## src/rtl/mux_sched_pkg.sv

```systemverilog
// ============================================================================
// Module : mux_sched_pkg
// Brief  : Shared constants, FSM state encoding and helpers for mux_sched_4.
// Rev    : 1.0 - initial release
// ============================================================================
`default_nettype none

package mux_sched_pkg;

  localparam int N_REQ    = 4;
  localparam int SEL_W    = 2;
  localparam int TENURE_W = 8;
  localparam int DATA_W   = 4;

  typedef enum logic [0:0] {
    IDLE  = 1'b0,
    GRANT = 1'b1
  } state_t;

  function automatic logic [N_REQ-1:0] oneHot(input logic [SEL_W-1:0] idx);
    oneHot      = '0;
    oneHot[idx] = 1'b1;
  endfunction

endpackage

`default_nettype wire

```

## src/rtl/rr_pick4.sv

```systemverilog
// ============================================================================
// Module : rr_pick4
// Brief  : Combinational 4-way round-robin picker; scans upward from
//          last_owner+1 with wrap and reports the first set request.
// Rev    : 1.0 - initial release
// ============================================================================
`default_nettype none

module rr_pick4
  import mux_sched_pkg::*;
(
  input  logic [N_REQ-1:0] req,
  input  logic [SEL_W-1:0] last_owner,
  output logic             any,
  output logic [SEL_W-1:0] winner
);

  logic [SEL_W-1:0] w_idx;
  logic             w_found;

  // The final iteration lands back on last_owner, so it only wins when alone.
  always_comb begin
    any     = |req;
    winner  = last_owner;
    w_found = 1'b0;
    w_idx   = last_owner;
    for (int k = 1; k <= N_REQ; k++) begin
      w_idx = last_owner + SEL_W'(k);
      if (!w_found && req[w_idx]) begin
        winner  = w_idx;
        w_found = 1'b1;
      end
    end
  end

endmodule

`default_nettype wire

```

## src/rtl/mux_sched_4.sv

```systemverilog
// ============================================================================
// Module : mux_sched_4
// Brief  : 4-requester round-robin arbiter with registered grant/select and
//          one-cycle-latency data mux of the current owner.
//          Optional macro ARB_TIMEOUT_EN bounds owner tenure to MAX_TENURE.
// Rev    : 1.0 - initial release
// ============================================================================
`default_nettype none

module mux_sched_4
  import mux_sched_pkg::*;
#(
  parameter int MAX_TENURE = 8
)
(
  input  logic              clk,
  input  logic              rst_n,
  input  logic [N_REQ-1:0]  req,
  input  logic [DATA_W-1:0] din0,
  input  logic [DATA_W-1:0] din1,
  input  logic [DATA_W-1:0] din2,
  input  logic [DATA_W-1:0] din3,
  output logic [N_REQ-1:0]  grant,
  output logic [SEL_W-1:0]  select,
  output logic [DATA_W-1:0] dout,
  output logic              dout_valid
);

  if ((MAX_TENURE < 2) || (MAX_TENURE > (1 << TENURE_W) - 1)) begin : g_badTenure
    $error("mux_sched_4: MAX_TENURE out of range 2..255");
  end

  state_t             r_state;
  state_t             w_nextState;
  logic [N_REQ-1:0]   r_grant;
  logic [SEL_W-1:0]   r_select;
  logic [SEL_W-1:0]   w_nextSelect;
  logic [SEL_W-1:0]   r_lastOwner;
  logic [DATA_W-1:0]  r_dout;
  logic               r_doutValid;
  logic               w_any;
  logic [SEL_W-1:0]   w_winner;
  logic               w_take;
  logic               w_timeout;
  logic               w_dataLoad;
  logic [DATA_W-1:0]  w_ownerData;

  rr_pick4 u_pick (
    .req        (req),
    .last_owner (r_lastOwner),
    .any        (w_any),
    .winner     (w_winner)
  );

`ifdef ARB_TIMEOUT_EN
  logic [TENURE_W-1:0] r_tenure;
  localparam logic [TENURE_W-1:0] TENURE_LAST = TENURE_W'(MAX_TENURE - 1);

  assign w_timeout = (r_tenure == TENURE_LAST) && |(req & ~r_grant);

  // Cleared whenever ownership moves or the arbiter idles; saturates otherwise.
  always_ff @(posedge clk or negedge rst_n) begin
    if (!rst_n) begin
      r_tenure <= '0;
    end else if (w_take || (w_nextState == IDLE)) begin
      r_tenure <= '0;
    end else if ((r_state == GRANT) && (r_tenure != TENURE_LAST)) begin
      r_tenure <= r_tenure + 1'b1;
    end
  end
`else
  assign w_timeout = 1'b0;
`endif

  always_comb begin
    w_nextState  = r_state;
    w_take       = 1'b0;
    case (r_state)
      IDLE: begin
        if (w_any) begin
          w_nextState = GRANT;
          w_take      = 1'b1;
        end
      end
      GRANT: begin
        if (!req[r_select]) begin
          if (w_any) begin
            w_take = 1'b1;
          end else begin
            w_nextState = IDLE;
          end
        end else if (w_timeout) begin
          w_take = 1'b1;
        end
      end
      default: w_nextState = IDLE;
    endcase
    w_nextSelect = w_take ? w_winner : r_select;
  end

  always_comb begin
    case (r_select)
      2'd0:    w_ownerData = din0;
      2'd1:    w_ownerData = din1;
      2'd2:    w_ownerData = din2;
      default: w_ownerData = din3;
    endcase
  end

  assign w_dataLoad = |(r_grant & req);

  always_ff @(posedge clk or negedge rst_n) begin
    if (!rst_n) begin
      r_state     <= IDLE;
      r_grant     <= '0;
      r_select    <= '0;
      r_lastOwner <= SEL_W'(N_REQ - 1);
      r_dout      <= '0;
      r_doutValid <= 1'b0;
    end else begin
      r_state  <= w_nextState;
      r_grant  <= (w_nextState == GRANT) ? oneHot(w_nextSelect) : '0;
      r_select <= w_nextSelect;
      if (w_take) begin
        r_lastOwner <= w_winner;
      end
      if (w_dataLoad) begin
        r_dout      <= w_ownerData;
        r_doutValid <= 1'b1;
      end else begin
        r_doutValid <= 1'b0;
      end
    end
  end

  assign grant      = r_grant;
  assign select     = r_select;
  assign dout       = r_dout;
  assign dout_valid = r_doutValid;

endmodule

`default_nettype wire

```

## config.mk

```make
export PLATFORM = asap7
export DESIGN_NAME = mux_sched_4
export DESIGN_NICKNAME = d
export VERILOG_FILES = /design/src/rtl/mux_sched_pkg.sv /design/src/rtl/rr_pick4.sv /design/src/rtl/mux_sched_4.sv
export SDC_FILE = /design/constraint.sdc
export NUM_CORES = 1
export LEC_CHECK = 0
export ABC_AREA = 0
export BUFFER_PORTS_ARGS = -buffer_cell BUFx2_ASAP7_75t_R
export CORE_AREA = 2.5 2.5 7.8 8
export CORNER = BC
export DETAILED_ROUTE_END_ITERATION = 16
export DIE_AREA = 0 0 10.3 10.5
export HOLD_SLACK_MARGIN = 3.0
export PLACE_DENSITY = 0.75
export SLEW_MARGIN = 20
export SYNTH_ARGS = -nofsm -noshare
export SYNTH_HDL_FRONTEND = slang
export SYNTH_SLANG_ARGS = --single-unit
```

## constraint.sdc

```tcl
# times in ps, capacitances in fF
create_clock -name clk -period 220 [get_ports clk]
set_input_delay 44 -clock clk [delete_from_list [all_inputs] [get_ports clk]]
set_output_delay 44 -clock clk [all_outputs]
set_load 1 [all_outputs]
```

# Yosys cells after proc, flatten, opt, wreduce, memory -nomap -nowiden
# Index checks and enable logic that the tools add are counted.
[op_classes]
bitwise_logic = 2
n_reduce_logical = 10
n_mux = 28
n_div = 0
mul = 0
n_shift = 0
order_cmp = 7
n_eq_ne = 2
add_sub_neg = 3
[ops]
columns = ["cell", "n"]
rows = [
  ["$lt 2x3->1 const B", 6],
  ["$mux 1", 13],
  ["$pmux 4 s3", 1],
  ["$bmux 1 s2", 5],
  ["$mux 2", 5],
  ["$reduce_or 4->1", 2],
  ["$add 2x2->2 const B", 2],
  ["$and 4x4->4", 1],
  ["$logic_and 1x1->1", 4],
  ["$mux 4", 1],
  ["$pmux 1 s2", 2],
  ["$logic_not 1->1", 3],
  ["$add 2x1->2 const B", 1],
  ["$demux 1 s2", 1],
  ["$eq 2x1->1 const B", 1],
  ["$eq 2x2->1 const B", 1],
  ["$ge 2x1->1 const B", 1],
  ["$logic_not 2->1", 1],
  ["$not 1->1", 1],
]
[word_totals]
mem_bits_rw = 0
reg_bits = 14
input_bits = 22
out_inout_bits = 11
latch_bits = 0
rom_bits = 0
wordCells = 58
memories = 0

# Logic depth before layout (Yosys ltp)
# Gate-level depths: netlist of the first run.
[logic_depth]
ltp_word = 19
depth_mapped = 6
mapped_depth_nobuf = 6

# Modules after synthesis
# From an unflattened synthesis of the first run, not the netlist that was laid out.
[hier_totals]
hier_cells = 112
hier_area_um2 = 14.580
[by_module_without_submodules]
columns = ["module", "area_per_inst_um2", "cells_each", "n_inst"]
rows = [
  ["mux_sched_4", 13.064, 96, 1],
  ["rr_pick4", 1.516, 16, 1],
]

# Least setup slack after synthesis of the first run
# Ideal clock, no wire load.
[synth_path]
kind = "flip-flop to flip-flop"
startpoint = "reg r_lastOwner[1]"
endpoint = "reg r_grant[0], in the netlist grant[0]"
setup_time_ps = 14.9
slack_ps = 47.1
stages_incl_launch_ff = 7
t_required_ps = 205.1
t_arrival_ps = 158.0
path_buffers = 1
path_cell_list = "DFFASRHQNx1 -> BUFx6f -> AND2x4 -> AO21x1 -> AO221x2 -> NAND3x1 -> AND4x2"
[synth_via]
elab_chain_cells = 19
elab_cells_between_ends = 31
classes_between = "add/sub (3); order compare (2); mux (19); reduce/logical (7)"
[synth_lines]
columns = ["element", "line_no", "text"]
rows = [
  ["start, declared", "mux_sched_4.sv:38", "logic [SEL_W-1:0] r_lastOwner;"],
  ["start signal, assigned", "mux_sched_4.sv:117", "r_lastOwner <= SEL_W'(N_REQ - 1);"],
  ["start signal, assigned", "mux_sched_4.sv:125", "r_lastOwner <= w_winner;"],
  ["$add 2x1->2", "rr_pick4.sv:28", "w_idx = last_owner + SEL_W'(k);"],
  ["$bmux 1 s2", "rr_pick4.sv:29", "if (!w_found && req[w_idx]) begin"],
  ["$mux 1 (not written as such)", "rr_pick4.sv:29", ""],
  ["$mux 1", "rr_pick4.sv:29", ""],
  ["$logic_not 1->1", "rr_pick4.sv:29", ""],
  ["$logic_and 1x1->1", "rr_pick4.sv:29", ""],
  ["$mux 1", "rr_pick4.sv:29", ""],
  ["$logic_not 1->1", "rr_pick4.sv:29", ""],
  ["(+3 left out)", "--", ""],
  ["$logic_and 1x1->1", "rr_pick4.sv:29", ""],
  ["$mux 2 (*)", "rr_pick4.sv:29", ""],
  ["$mux 2 (*)", "mux_sched_4.sv:98", "w_nextSelect = w_take ? w_winner : r_select;"],
  ["$lt 2x3->1 (not written as such) / $ge 2x1->1 (equally long branches)", "mux_sched_pkg.sv:22", "oneHot[idx] = 1'b1;"],
  ["$logic_and 1x1->1 (not written as such)", "mux_sched_pkg.sv:22", ""],
  ["$mux 1 (not written as such)", "mux_sched_pkg.sv:22", ""],
  ["$demux 1 s2 (*)", "mux_sched_pkg.sv:22", ""],
  ["$mux 4 (*)", "mux_sched_4.sv:122", "r_grant <= (w_nextState == GRANT) ? oneHot(w_nextSelect) : '0;"],
  ["end signal, assigned", "mux_sched_4.sv:122", ""],
  ["end, declared", "mux_sched_4.sv:35", "logic [N_REQ-1:0] r_grant;"],
]
# Every way passes the cells marked *; elsewhere a longest branch is shown, timed or not. The select of a mux whose other input is x is not followed.
# A chain may end at the register's enable or synchronous reset.

# Final worst setup path of the first run
# Same ends and word-level chain as after synthesis.

==> metrics.csv, run 1 <==
metric,value,unit
Num CTS Buffers,3,
Final HPWL DP,266.1,um
top-area cell type share of the netlist area,40.00,%
ranking of synthesized cells by area,"DFFASRHQNx1 40%, AND2x2 7.9%, AO21x1 7.9%",
CTS HTree Levels,1,
data required time at the worst endpoint,240,ps
min Tclk post-route,195.5,ps
Worst-Skew Late Latency,31,ps
DIE HEIGHT,10.50,um
die area,108.2,um^2
buffer count from post-CTS setup fixing,0,
clock slew at reported path FFs,19,ps
"worst slack, placed",27.78,ps
CP max stage delay,67,ps
Post-CTS Hold Buffers,0,
"Largest delay share family, worst path",simple AND/OR/NAND/NOR gates,
routability congestion estimate from global placement,0.4781,
synthesized area,13.27,um^2
Critical Setup Path Class,reg2reg,
M3 WL,123,um
Fin Setup TNS,0,ps
HP Class,in2async,
share of layout cells above drive strength 1,47.30,%
CTS root buf,BUFx2,
TritonRoute pass-1 iters,2,
synth-to-layout area growth,31.76,%
Crit. End Element,register,
Row Count,19,
Slew Limit Fails,0,
IO Port Bufs,32,
status,finished clean,
Critical Path Fanout Max,8,
largest net degree at the start of global routing,15,
sequential area share after synthesis,40.00,%
effective utilization at floorplan,49.38,%
slew of the pin with the lowest slew margin,60.39,ps
"area leader, netlist",DFFASRHQNx1,
crit path cell chain,"AND2x4, AO21x1, AO221x2, NAND3x1, AND4x2",
detailed-route DRC error count,0,
PwrDens,38000,mW/mm^2
Max clock buf depth,2,
# setup viols final,0,
Yosys Warn Count,1,
CP arrival,216,ps
fill count,160,
Avg Inst Size Synth,0.1314,um^2
Sink Count,14,
RSZ-0062 raised after global routing,no,
fin nets,171,
TritonCTS clock tree,done,
final period utilization,88.86,%
Iter 0 DRT Violations,23,
final setup margin,24.51,ps
"Distinct cells, synth",29,
wl on M2,99,um
Routed WL,303,um
Setup crit start kind,register,
first-pass GRT wire length,472,um
"Power, Total",0.0006643,W
Layout Skew,2.259,ps
# diodes,0,
Max-Cap Viols,0,
Die X,10.30,um
Max VDD drop,14.87,mV
global route overflow,0,
crit path max-delay cell type,DFFASRHQNx1,
Inst Count DP,182,
Final Hold Vio Count,0,
Yosys reg bits,14,
CORE AREA,26.87,um^2
via count,1074,
Buf/Inv on CP,0,
detailed-route wire length per cell,1.629,um
vias per inst,5.774,
CTS resizes,0,
Leak,8.471,nW
worst relative slew slack,81.13,%
overall global routing resource usage,3.364,%
M4 wire len,32,um
Finished Core Util,65.06,%
Fmax,5115,MHz
I/O pin total,33,
DRT antenna net count,0,
vias in the first global route,1003,
Non-Filler Instances,186,
Cells after Synth,101,
worst paths after layout:
kind / end / cells past startpoint / start / slack (ps)
min in group clk: grant[3] / 2 / req[3] / 35
min reg2reg: r_lastOwner[0] / 1 / r_lastOwner[0] / 48
min: grant[2] / 1 / rst_n / 15
max in group asynchronous: r_lastOwner[0] / 1 / rst_n / 179
max: grant[0] / 5 / r_lastOwner[1] / 25
max reg2reg: grant[0] / 5 / r_lastOwner[1] / 25
power breakdown:
group,internal [W],switching [W]
Combinational,0.000213,0.000183
Sequential,0.000159,0.0000397
Clock,0.0000387,0.0000309
Total,0.000411,0.000254
sequential cells by signal (all words and copies together), names as in the netlist:
register,count
select,2
r_lastOwner,2
r_state,1
dout,4
dout_valid,1
grant,4
layout make-up:
type,count,area [um^2],area share [%]
tap,38,1.108,6.339
timing repair buffer,34,2.508,14.35
tie,14,0.6124,3.503
inverter,17,0.8165,4.671
clock buffer,4,0.3937,2.252
multi-input combinational,65,6.736,38.53
sequential,14,5.307,30.36
kinds of logic after synthesis:
| logic type | share of synthesized area [%] |
|---|---|
| AO/OA/AOI/OAI | 27.69 |
| flip-flops | 40.00 |
| AND/OR/NAND/NOR | 23.08 |
| buffers and inverters | 8.901 |
| other | 0.3297 |
per-layer routing:
layer / global-route usage (%) / share of wire, % / vias to the layer above
M7: 0 / 0 / -
M6: 0 / 0 / 0
M5: 3.031 / 16 / 2
M4: 1.381 / 11 / 32
M3: 5.905 / 41 / 83
M2: 6.392 / 33 / 534
M1: - / - / 423
per-stage QoR:
stage                     hold WS [ps]  area (um^2)
after floorplan                  18.21        13.84
after global placement           46.62        17.09
after detailed placement         46.99        17.09
after CTS                        15.53        17.48
after global routing             14.54        17.48
final                            15.12        17.48
synthesized netlist by cell type:
library cell   n
OA211x2        4
OAI21x1        3
AO22x1         1
AOI21x1        2
OR2x2          4
BUFx2          3
NOR2x1         3
AO22x2         1
DFFASRHQNx1   14
AND4x2         1
AOI22x1        1
TIEHIx1        1
OR3x1          2
NAND2x1        2
OR4x1          2
AND2x2        12
INVx2          3
AND3x1         3
INVx1         13
AO21x1        12
AO21x2         4
AND2x4         1
AO221x2        1
NAND3x1        2
BUFx6f         1
AOI221x1       1
INVx3          1
AO32x1         2
AO221x1        1
cells in the final DEF (no fill, tap or decap):
master,instances
AND2x2,12
OR3x1,2
AO221x1,1
INVx3,1
AO21x1,12
OR4x1,2
BUFx3,2
AO221x2,1
AND3x1,3
AO22x2,1
AO21x2,4
NOR2x1,3
INVx2,3
NAND2x1,2
AOI21x1,2
AOI221x1,1
AND4x2,1
AOI22x1,1
OA211x2,4
AND2x4,1
BUFx8,1
DFFASRHQNx1,14
INVx1,13
NAND3x1,2
AO32x1,2
OAI21x1,3
TIEHIx1,14
OR2x2,4
BUFx2,35
AO22x1,1
Note: power is estimated with default switching activity, not from simulation.
==> run 2: changes to the inputs <==
--- a/config.mk
+++ b/config.mk
@@ -6,14 +6,13 @@
 export NUM_CORES = 1
 export LEC_CHECK = 0
 export ABC_AREA = 0
-export BUFFER_PORTS_ARGS = -buffer_cell BUFx2_ASAP7_75t_R
+export BUFFER_PORTS_ARGS = -buffer_cell BUFx3_ASAP7_75t_R
 export CORE_AREA = 2.5 2.5 7.8 8
 export CORNER = BC
 export DETAILED_ROUTE_END_ITERATION = 16
 export DIE_AREA = 0 0 10.3 10.5
 export HOLD_SLACK_MARGIN = 3.0
 export PLACE_DENSITY = 0.75
-export SLEW_MARGIN = 20
 export SYNTH_ARGS = -nofsm -noshare
 export SYNTH_HDL_FRONTEND = slang
 export SYNTH_SLANG_ARGS = --single-unit
==> constraint.sdc (replaced) <==
# times in ps, capacitances in fF
create_clock -name clk -period 190 [get_ports clk]
set_input_delay 38 -clock clk [delete_from_list [all_inputs] [get_ports clk]]
set_output_delay 38 -clock clk [all_outputs]
set_load 1 [all_outputs]
==> metrics.csv, run 2 (same netlist as run 1, synthesis figures left out) <==
metric,value,unit,change
status,finished clean,,unchanged
crit path max-delay cell type,DFFASRHQNx1,,unchanged
clock slew at reported path FFs,19,ps,about the same
# diodes,0,,unchanged
first-pass GRT wire length,518,um,was 472 um
HP Class,in2async,,unchanged
data required time at the worst endpoint,152,ps,was 240 ps
crit path cell chain,"INVx1, BUFx3, BUFx3",,"was AND2x4, AO21x1, AO221x2, NAND3x1, AND4x2"
Final HPWL DP,283.2,um,was 266.1 um
PwrDens,43840,mW/mm^2,was 38000 mW/mm^2
IO Port Bufs,32,,unchanged
min Tclk post-route,185.9,ps,
CP max stage delay,58,ps,was 67 ps
Row Count,19,,unchanged
Worst-Skew Late Latency,31,ps,about the same
Routed WL,326,um,was 303 um
most frequent cells in the layout,"40 x BUFx3, 14 x DFFASRHQNx1, 14 x TIEHIx1",,"was 35 x BUFx2, 14 x DFFASRHQNx1, 14 x TIEHIx1"
detailed-route wire length per cell,1.698,um,was 1.629 um
DRT antenna net count,0,,unchanged
# setup viols final,0,,unchanged
RSZ-0062 raised after global routing,yes,,was no
TritonCTS clock tree,done,,unchanged
CTS root buf,BUFx2,,unchanged
Max VDD drop,17.85,mV,was 14.87 mV
DIE HEIGHT,10.50,um,unchanged
Iter 0 DRT Violations,39,,was 23
Max clock buf depth,2,,unchanged
largest net degree at the start of global routing,15,,unchanged
CORE AREA,26.87,um^2,unchanged
Inst Count DP,188,,was 182
effective utilization at floorplan,49.38,%,unchanged
TritonRoute pass-1 iters,3,,was 2
Fmax,5379,MHz,
CP arrival,148,ps,was 216 ps
Non-Filler Instances,192,,was 186
Layout Skew,2.488,ps,was 2.259 ps
synth-to-layout area growth,38.46,%,was 31.76%
fin nets,178,,was 171
via count,1110,,was 1074
die area,108.2,um^2,unchanged
worst relative slew slack,82.50,%,was 81.13%
Fin Setup TNS,0,ps,unchanged
slew of the pin with the lowest slew margin,56.01,ps,was 60.39 ps
CTS HTree Levels,1,,unchanged
vias in the first global route,1040,,was 1003
cell mode on critical path,BUFx3,,
global route overflow,0,,unchanged
"most common cell after layout, fill and taps aside",BUFx3,,was BUFx2
Max-Cap Viols,0,,unchanged
Critical Setup Path Class,reg2out,,was reg2reg
Slew Limit Fails,0,,unchanged
Critical Path Fanout Max,9,,was 8
overall global routing resource usage,3.662,%,was 3.364%
Num CTS Buffers,3,,unchanged
I/O pin total,33,,unchanged
Setup crit start kind,register,,unchanged
routability congestion estimate from global placement,0.4786,,was 0.4781
vias per inst,5.781,,was 5.774
detailed-route DRC error count,0,,unchanged
Die X,10.30,um,unchanged
Final Hold Vio Count,0,,unchanged
Leak,9.481,nW,was 8.471 nW
buffer count from post-CTS setup fixing,0,,unchanged
final period utilization,97.85,%,
Sink Count,14,,unchanged
Crit. End Element,output port,,was register
share of layout cells above drive strength 1,49.35,%,was 47.30%
## run 2: layout make-up
type,instances,area [um^2]
well taps,38,1.108
clock buffers,3,0.2187
inverters,17,0.8165
fillers,140,8.500
multi-input cells,65,6.736
flip-flops and latches,14,5.307
repair buffers,41,3.572
tie cells,14,0.6124
## run 2: layer usage
metal / vias to the layer above / routed length, um / GRT usage (%)
M5: 0 / 38 / 2.283
M2: 557 / 105 / 7.312
M1: 436 / - / -
M4: 29 / 39 / 1.817
M6: 0 / 0 / 0
M3: 88 / 142 / 6.633
M7: - / 0 / 0
## run 2: through the flow
step	setup slack [ps]	instance area (um^2)	hold slack (ps)	util, %	total power, W
after floorplan	17.12	13.84	12.21	-	0.0006055
after global placement	9.358	18.08	42.40	67.28	0.0007481
after detailed placement	6.513	18.08	42.20	67.28	0.0007549
after CTS	4.878	18.30	4.369	68.10	0.0008093
after global routing	-1.062	18.37	14.96	68.37	0.0008389
final	4.080	18.37	15.57	68.37	0.0008053
## run 2: repair_timing
item | 4_1_cts | 5_1_grt
hold buffers | 0 | 1
hold endpoints to repair | 0 | 1
resized for setup | 0 | 0
endpoints found under the setup margin | 0 | 1
## run 2: critical path: cells and delay by family, from the launching register on
kind	cells	cell delay, ps
flip-flops	1	58
buffers and inverters	3	57
## run 2: path summary, 6_finish.rpt
kind / from / endpoint / slack [ps] / cells after the start
hold / removal: rst_n / grant[2] / 16 / 2
setup reg to reg: select[1] / grant[0] / 4 / 5
min in group clk: req[1] / grant[1] / 25 / 2
max in group asynchronous: rst_n / r_lastOwner[0] / 151 / 2
setup / recovery: select[1] / select[1] / 4 / 3
hold reg to reg: r_lastOwner[0] / r_lastOwner[0] / 48 / 1
## run 2: where the power goes
group	switching, W	total (W)	internal (W)
combinational	0.000230	0.000526	0.000296
clock	0.0000342	0.0000557	0.0000215
sequential	0.0000396	0.000223	0.000184
total	0.000304	0.000805	0.000502
==> run 3: changes to the inputs <==
--- a/config.mk
+++ b/config.mk
@@ -6,13 +6,13 @@
 export NUM_CORES = 1
 export LEC_CHECK = 0
 export ABC_AREA = 0
-export BUFFER_PORTS_ARGS = -buffer_cell BUFx3_ASAP7_75t_R
-export CORE_AREA = 2.5 2.5 7.8 8
+export BUFFER_PORTS_ARGS = -buffer_cell BUFx2_ASAP7_75t_R
+export CORE_AREA = 2.5 2.5 6.8 9.1
 export CORNER = BC
 export DETAILED_ROUTE_END_ITERATION = 16
-export DIE_AREA = 0 0 10.3 10.5
+export DIE_AREA = 0 0 9.3 11.6
 export HOLD_SLACK_MARGIN = 3.0
-export PLACE_DENSITY = 0.75
+export PLACE_DENSITY = 0.76
 export SYNTH_ARGS = -nofsm -noshare
 export SYNTH_HDL_FRONTEND = slang
 export SYNTH_SLANG_ARGS = --single-unit
==> metrics.csv, run 3 (same netlist as run 1, synthesis figures left out) <==
metric,value,unit,change
DRT antenna net count,0,,unchanged
CTS root buf,BUFx2,,unchanged
vias per inst,5.643,,was 5.781
Post-CTS Hold Buffers,0,,unchanged
FF-to-FF path depth,7,,was 5
Final Hold Vio Count,0,,unchanged
RR Startpoint,r_lastOwner[1],,was select[1]
Fin Setup TNS,0,ps,unchanged
Critical Path Fanout Max,5,,was 9
Final Instance Area,18.15,um^2,was 18.37 um^2
most frequent cells in the layout,"35 x BUFx2, 14 x DFFASRHQNx1, 14 x TIEHIx1",,"was 40 x BUFx3, 14 x DFFASRHQNx1, 14 x TIEHIx1"
Max VDD drop,14.97,mV,was 17.85 mV
Leak,8.825,nW,was 9.481 nW
Worst-Skew Late Latency,31,ps,about the same
Critical Path End,grant[2],,was select[1]
largest net degree at the start of global routing,15,,unchanged
Crit. End Element,register,,was output port
CP Launch Point,r_lastOwner[1],,was select[1]
CORE AREA,26.16,um^2,was 26.87 um^2
# diodes,0,,unchanged
TritonRoute pass-1 iters,2,,was 3
Max-Cap Viols,0,,unchanged
global route overflow,0,,unchanged
via count,1123,,was 1110
R2R setup slack,6,ps,was 4 ps
R2R Path End,grant[2],,was grant[0]
CTS resizes,0,,unchanged
Iter 0 DRT Violations,17,,was 39
Routed WL,345,um,was 326 um
"most common cell after layout, fill and taps aside",BUFx2,,was BUFx3
Critical Setup Path Class,reg2reg,,was reg2out
slew of the pin with the lowest slew margin,47.31,ps,was 56.01 ps
DIE HEIGHT,11.60,um,was 10.50 um
vias in the first global route,1133,,was 1040
# setup viols final,0,,unchanged
min Tclk post-route,183.5,ps,was 185.9 ps
synth-to-layout area growth,36.81,%,was 38.46%
die area,107.9,um^2,was 108.2 um^2
Max clock buf depth,2,,unchanged
fin nets,176,,was 178
buffer count from post-CTS setup fixing,0,,unchanged
detailed-route DRC error count,0,,unchanged
routability congestion estimate from global placement,0.5012,,was 0.4786
IO Port Bufs,32,,unchanged
Row Count,23,,was 19
CP max stage delay,57,ps,was 58 ps
Setup crit start kind,register,,unchanged
HP Class,in2async,,unchanged
effective utilization at floorplan,50.72,%,was 49.38%
data required time at the worst endpoint,210,ps,was 152 ps
Die X,9.300,um,was 10.30 um
first-pass GRT wire length,534,um,was 518 um
Slew Limit Fails,0,,unchanged
RSZ-0062 raised after global routing,no,,was yes
Sw Ratio,37.95,%,was 37.70%
NetSw,0.0003065,W,was 0.0003036 W
internal power,0.0005011,W,was 0.0005017 W
cell mode on critical path,BUFx3,,unchanged
final period utilization,96.59,%,was 97.85%
PwrDens,44490,mW/mm^2,was 43840 mW/mm^2
Sink Count,14,,unchanged
TritonCTS clock tree,done,,unchanged
Fmax,5449,MHz,was 5379 MHz
detailed-route wire length per cell,1.734,um,was 1.698 um
Reg power frac,27.7,%,about the same
crit path cell chain,"BUFx3, AND3x1, OR3x1, NAND2x1, NAND3x1, BUFx3, OAI21x1",,"was INVx1, BUFx3, BUFx3"
CTS HTree Levels,1,,unchanged
clock slew at reported path FFs,20,ps,was 19 ps
crit path max-delay cell type,DFFASRHQNx1,,unchanged
Final HPWL DP,300.1,um,was 283.2 um
Num CTS Buffers,3,,unchanged
Placement Cell Area,17.76,um^2,was 18.08 um^2
overall global routing resource usage,3.881,%,was 3.662%
worst relative slew slack,85.22,%,was 82.50%
share of layout cells above drive strength 1,49.02,%,was 49.35%
combinational share of power,62.1,%,was 65.3%
CP arrival,204,ps,was 148 ps
Layout Skew,1.865,ps,was 2.488 ps
I/O pin total,33,,unchanged
status,finished clean,,unchanged
Clk network pwr share,10.2,%,was 6.9%
run 3: cell types whose count changed in the layout (fill, tap and decap cells not counted), sizes merged:
cell,before,now
BUF,44,43
run 3: worst max-delay path, delay by kind of cell, from the launching register on:
family / cells / cell delay [ps]
AND/OR/NAND/NOR: 4 / 60
flip-flops: 1 / 57
buffers and inverters: 2 / 43
AO/OA/AOI/OAI: 1 / 10
run 3: worst min-delay path by stage:
stage	start	to	slack, ps	cells after the start
after CTS	rst_n	dout_valid	9	1
final	rst_n	dout[1]	9	1
after global placement	rst_n	dout[1]	43	1
after global routing	rst_n	dout[1]	8	1
after detailed placement	rst_n	dout[1]	43	1
after floorplan	rst_n	r_lastOwner[0]	12	0
run 3: layout make-up:
class	instances	area, um^2
clock buffer	4	0.3937
multi-input combinational	65	6.736
timing repair buffer	39	2.945
tie	14	0.6124
fill	169	8.004
tap	46	1.341
sequential	14	5.307
inverter	17	0.8165
run 3: power groups by stage:
stage          sequential (W)  clock [W]  combinational, W
6_report             0.000223  0.0000827          0.000501
2_1_floorplan        0.000218          0          0.000388
5_1_grt              0.000227  0.0000861          0.000527
4_1_cts              0.000224  0.0000834          0.000506
3_5_place_dp         0.000227          0          0.000504
3_3_place_gp         0.000226          0          0.000497
run 3: per-stage QoR:
step | power [W] | util [%] | instances | hold WS (ps) | setup WS [ps]
floorplan | 0.0006055 | - | 114 | 12.21 | 17.12
global placement | 0.0007233 | 67.89 | 195 | 42.96 | 8.834
detailed placement | 0.0007311 | 67.89 | 195 | 43.05 | 4.352
CTS | 0.0008131 | 69.40 | 199 | 9.023 | 7.522
global route | 0.0008392 | 69.40 | 199 | 8.369 | 1.435
finish | 0.0008076 | 69.40 | 199 | 9.089 | 6.477
run 3: layer usage:
| layer | wire, um | track usage, % |
|---|---|---|
| M6 | 0 | 0 |
| M7 | 0 | 0 |
| M4 | 33 | 1.300 |
| M3 | 178 | 8.229 |
| M2 | 92 | 6.242 |
| M5 | 42 | 3.152 |
